### src/rtl/riscv_dmem_responder.sv
// Data-memory slave for the single-cycle core: word RAM plus an MMIO block with a TX byte FIFO
// and a free-running cycle counter (counter present only when DMEM_CYCLE_COUNTER_EN is defined).
module riscv_dmem_responder #(
  parameter int unsigned DEPTH_WORDS = 64,
  parameter logic [31:0] MMIO_BASE   = 32'h0000_1000,
  parameter int unsigned FIFO_DEPTH  = 4
) (
  input  logic        clk,
  input  logic        reset,
  input  logic        mem_write,
  input  logic [31:0] addr,
  input  logic [31:0] write_data,
  output logic [31:0] read_data,
  output logic [7:0]  tx_data,
  output logic        tx_valid,
  input  logic        tx_ready
);

  localparam int unsigned AW        = $clog2(DEPTH_WORDS);
  localparam int unsigned PW        = $clog2(FIFO_DEPTH);
  localparam int unsigned CW        = PW + 1;
  localparam int unsigned RAM_BYTES = DEPTH_WORDS * 4;

  typedef enum logic [1:0] {
    REG_TXDATA = 2'd0,
    REG_STATUS = 2'd1,
    REG_CYCLE  = 2'd2,
    REG_RSVD   = 2'd3
  } mmio_reg_e;

  // Address decode; byte offset bits are ignored (word access only)
  logic       ram_hit;
  logic       mmio_hit;
  logic [AW-1:0] ram_idx;
  mmio_reg_e  reg_sel;

  assign ram_hit  = (addr < 32'(RAM_BYTES));
  assign mmio_hit = !ram_hit && (addr[31:4] == MMIO_BASE[31:4]);
  assign ram_idx  = addr[AW+1:2];
  assign reg_sel  = mmio_reg_e'(addr[3:2]);

  logic push_req;
  logic status_wr;

  assign push_req  = mem_write && mmio_hit && (reg_sel == REG_TXDATA);
  assign status_wr = mem_write && mmio_hit && (reg_sel == REG_STATUS);

  // Word RAM: contents survive reset
  logic [31:0] mem [DEPTH_WORDS];

  always_ff @(posedge clk) begin
    if (mem_write && ram_hit) begin
      mem[ram_idx] <= write_data;
    end
  end

  // TX FIFO control state
  logic [7:0]    fifo_q [FIFO_DEPTH];
  logic [PW-1:0] wr_ptr_q, wr_ptr_d;
  logic [PW-1:0] rd_ptr_q, rd_ptr_d;
  logic [CW-1:0] count_q, count_d;
  logic          ovf_q, ovf_d;

  logic fifo_empty;
  logic fifo_full;
  logic pop;
  logic push;

  assign fifo_empty = (count_q == '0);
  assign fifo_full  = (count_q == CW'(FIFO_DEPTH));
  assign pop        = !fifo_empty && tx_ready;
  // A same-cycle pop frees the slot, so a push into a full FIFO is still accepted
  assign push       = push_req && (!fifo_full || pop);

  always_comb begin
    wr_ptr_d = wr_ptr_q;
    rd_ptr_d = rd_ptr_q;
    count_d  = count_q;
    ovf_d    = ovf_q;

    if (push) begin
      wr_ptr_d = wr_ptr_q + PW'(1);
    end
    if (pop) begin
      rd_ptr_d = rd_ptr_q + PW'(1);
    end

    case ({push, pop})
      2'b10:   count_d = count_q + CW'(1);
      2'b01:   count_d = count_q - CW'(1);
      default: count_d = count_q;
    endcase

    if (status_wr) begin
      ovf_d = 1'b0;
    end else if (push_req && !push) begin
      ovf_d = 1'b1;
    end
  end

  always_ff @(posedge clk or negedge reset) begin
    if (!reset) begin
      wr_ptr_q <= '0;
      rd_ptr_q <= '0;
      count_q  <= '0;
      ovf_q    <= 1'b0;
    end else begin
      wr_ptr_q <= wr_ptr_d;
      rd_ptr_q <= rd_ptr_d;
      count_q  <= count_d;
      ovf_q    <= ovf_d;
    end
  end

  // FIFO storage is cleared on reset so tx_data reads 0 while idle after reset
  always_ff @(posedge clk or negedge reset) begin
    if (!reset) begin
      for (int i = 0; i < FIFO_DEPTH; i++) begin
        fifo_q[i] <= 8'h00;
      end
    end else if (push) begin
      fifo_q[wr_ptr_q] <= write_data[7:0];
    end
  end

  assign tx_valid = !fifo_empty;
  assign tx_data  = fifo_q[rd_ptr_q];

  // Cycle counter: a write wins over the increment in the same cycle
  logic [31:0] cycle_val;

`ifdef DMEM_CYCLE_COUNTER_EN
  logic        cycle_wr;
  logic [31:0] cycle_q, cycle_d;

  assign cycle_wr = mem_write && mmio_hit && (reg_sel == REG_CYCLE);

  always_comb begin
    cycle_d = cycle_q + 32'd1;
    if (cycle_wr) begin
      cycle_d = write_data;
    end
  end

  always_ff @(posedge clk or negedge reset) begin
    if (!reset) begin
      cycle_q <= '0;
    end else begin
      cycle_q <= cycle_d;
    end
  end

  assign cycle_val = cycle_q;
`else
  assign cycle_val = '0;
`endif

  // Combinational read mux
  logic [7:0] status;

  assign status = {1'b0, 4'(count_q), ovf_q, fifo_full, fifo_empty};

  always_comb begin
    read_data = '0;
    if (ram_hit) begin
      read_data = mem[ram_idx];
    end else if (mmio_hit) begin
      case (reg_sel)
        REG_STATUS: read_data = {24'h0, status};
        REG_CYCLE:  read_data = cycle_val;
        default:    read_data = '0;
      endcase
    end
  end

endmodule

### config.mk
export PLATFORM = asap7
export DESIGN_NAME = riscv_dmem_responder
export DESIGN_NICKNAME = d
export VERILOG_FILES = /design/src/rtl/riscv_dmem_responder.sv
export SDC_FILE = /design/constraint.sdc
export NUM_CORES = 2
export LEC_CHECK = 0
export ABC_CLOCK_PERIOD_IN_PS = 1030
export BUFFER_PORTS_ARGS = -buffer_cell BUFx2_ASAP7_75t_R
export CORE_MARGIN = 0.5
export CORE_UTILIZATION = 60
export CORNER = TC
export CTS_CLUSTER_SIZE = 16
export DETAILED_ROUTE_END_ITERATION = 8
export PLACE_DENSITY = 0.79
export SKIP_CTS_REPAIR_TIMING = 1
export SYNTH_ARGS = -nofsm -noshare
export SYNTH_HDL_FRONTEND = slang
export SYNTH_SLANG_ARGS = --single-unit
export TNS_END_PERCENT = 5
### constraint.sdc
# times in ps, capacitances in fF
create_clock -name clk -period 1030 [get_ports clk]
set_input_delay 51.5 -clock clk [delete_from_list [all_inputs] [get_ports clk]]
set_output_delay 51.5 -clock clk [all_outputs]
set_load 0.5 [all_outputs]
==> reports/qor.yml <==
dr.pass1.iters: 4
postLayoutCellArea_um2: 1470
start_util_pct: 60.4
grtUsageTotal_pct: 14.9
gp_congestion: 0.588
post_drt_via_cell_ratio: 8.78
vias: 98372
dp_hpwl_um: 18300
avgRoutedWirePerCell_um: 2.86
synth_top_area_share_pct: 41.2
hold_viol: 0
design.core.area_um2: 2400
finalPower_mw: 5.11
dr_wl_m4_um: 4500
syn_avg_cell_area_um2: 0.127
rows: 181
cts-root-buf: "BUFx16f"
grt_max_degree: 159
crit_chain: "BUFx8 > BUFx24 > BUFx6f > BUFx6f > OA211x2 > OR3x1 > OA211x2 > OA21x2 > OR4x1 > AND2x2 > BUFx2"
grt_pass1_vias: 86692
status: "complete, but fails checks"
final.setup.tns_ps: 0
critPathMaxStageDelay_ps: 72
synth_cells: 11390
clk_path_buf_depth: 3
cts.sinks: 2088
clock-skew-final_ps: 10.4
arrival_ps: 659
fin_util_pct: 61.3
netlist_area_um2: 1450
critPathKind: "in2out"
synth_area_leaders: "DFFHQNx1, NAND2x1, OA21x2"
htree_levels: 4
setup-violations-final: 0
fillers: 11520
layout_commonest_cell: "NAND2x1"
rsz0062_at_grt: "no"
fin_nets: 10803
drive_above_1_share_pct: 36.3
leakage_nw: 1540
place_area_um2: 1400
timing.fmax_ghz: 1.41
clk_latency_ps: 116
cts_tree: "built"
crit_path_end_kind: "output port"
cts_made_buffers: 148
io_pins: 109
drc: 0
ys.flop_type: "DFFHQNx1"
m3_length_um: 15600
powerDensity_nw_per_um2: 3470
drt-initial-drc-count: 2317
dieArea_um2: 2510
cpMaxStageDelayCell: "BUFx6f"
grt_overflow: 0
relSlewSlack_pct: -11.1
die_w_um: 50.1
ys_async_sr_fraction_pct: 1.92
required_ps: 979
synth_seq_cells: 2088
grt_first_pass_wirelength_um: 47800
final_cell_mix: "NAND2x1, OA21x2, DFFHQNx1"
port_buffers: 106
routed_wl_um: 32100
post-route-period-util_pct: 69.0
fin_crit_ps: 710
hold_slack_ps: 7.93
tightest_slew_ps: 355
fp.dieH_um: 50.1
max_cap_violations: 0
worstSetupStartpointType: "input port"
synthDistinctLibCells: 37
cp_max_fo: 117
yosysSeqAreaShare_pct: 42.3
violations: "max-slew violations"
hold_path_class: "in2async"
slew_viol_final: 89
m2_length_um: 11300
syn2layout_area_growth_pct: 1.61
diodes: 0
path_clk_slew_ps: 15
antenna_left: 0
yosysTopAreaCell: "DFFHQNx1"
ys_warn_count: 1
ir_drop_mv: 3.41
synth_stat cells, types with 2 or more instances:
cell         number
DFFHQNx1       2048
AND4x1            2
OAI21x1         106
NOR2x1           23
OA21x2         2168
AO222x2          24
OA211x2         925
DFFASRHQNx1      40
OR5x1             3
AO221x1          11
OA33x2           32
AO21x1          612
NAND2x2           9
AND3x1          124
AND2x2          226
XNOR2x2           5
BUFx2          1023
NAND2x1        2598
BUFx6f           53
OR3x1           379
OR4x1            18
BUFx12f          12
INVx1           842
NOR2x2            5
BUFx3            53
AOI21x1           6
OR2x2            30
BUFx4f            4
routing by layer:
layer | track usage [%] | share of wire (%)
M2 | 35.7 | 35
M4 | 3.75 | 14
M6 | 0 | 0
M5 | 2.44 | 2.0
M7 | 0 | 0
M3 | 30.8 | 49
state kept, by name (all words and copies together) (netlist names):
signal	count
count_q	3
fifo_q	32
mem	2048
ovf_q	1
rd_ptr_q	2
wr_ptr_q	2
power breakdown:
group	switching (mW)	leakage (nW)	internal [mW]	total, mW
sequential	0.0103	443	2.41	2.42
clock	0.869	112	1.49	2.35
combinational	0.202	984	0.139	0.341
critical path, delay by kind of cell:
kind,cells,cell delay [ps]
compound gates,3,134
buf+inv,5,228
simple gates,3,100
worst paths after layout:
kind                            cells after the start  slack, ps                     end                    from
worst min register to register                      2         65    mem[54][0]$_DFFE_PP_    mem[54][0]$_DFFE_PP_
max in group asynchronous                           4        961  fifo_q[19]$_DFFE_PN0P_                   reset
worst min-delay path                                4          8       ovf_q$_DFFE_PN0P_                   reset
worst max-delay path                               11        320           read_data[11]                 addr[3]
worst max register to register                      7        621  fifo_q[24]$_DFFE_PN0P_  count_q[1]$_DFFE_PN0P_
min in group clk                                    5          9  count_q[1]$_DFFE_PN0P_                tx_ready
cell type report:
class / count / area (um^2) / area share [%]
clock inverter: 12 / 2.62 / 0.178
timing repair buffer: 302 / 29.5 / 2.00
multi-input combinational: 7313 / 708 / 48.1
clock buffer: 158 / 66.8 / 4.54
sequential: 2088 / 612 / 41.6
tie: 40 / 1.75 / 0.119
tap: 453 / 13.2 / 0.898
inverter: 842 / 37.0 / 2.51
through the flow:
step | std cells | setup WS [ps]
detailed placement | 11003 | 362
CTS | 11173 | 365
finish | 11208 | 320
floorplan | 11429 | 628
global placement | 11003 | 364
global route | 11208 | 340
kinds of logic (layout without fill, tap and decap cells):
logic type | Yosys count | count (layout) | synth area share [%]
AND/OR/NAND/NOR | 3420 | 3420 | 20.8
other | 1 | 40 | 0.00302
AO/OA/AOI/OAI | 3887 | 3887 | 28.1
XOR/XNOR | 6 | 6 | 0.0664
flip-flops | 2088 | 2088 | 42.3
buffers and inverters | 1988 | 1314 | 8.80
Power figures use the tool's default switching activity.
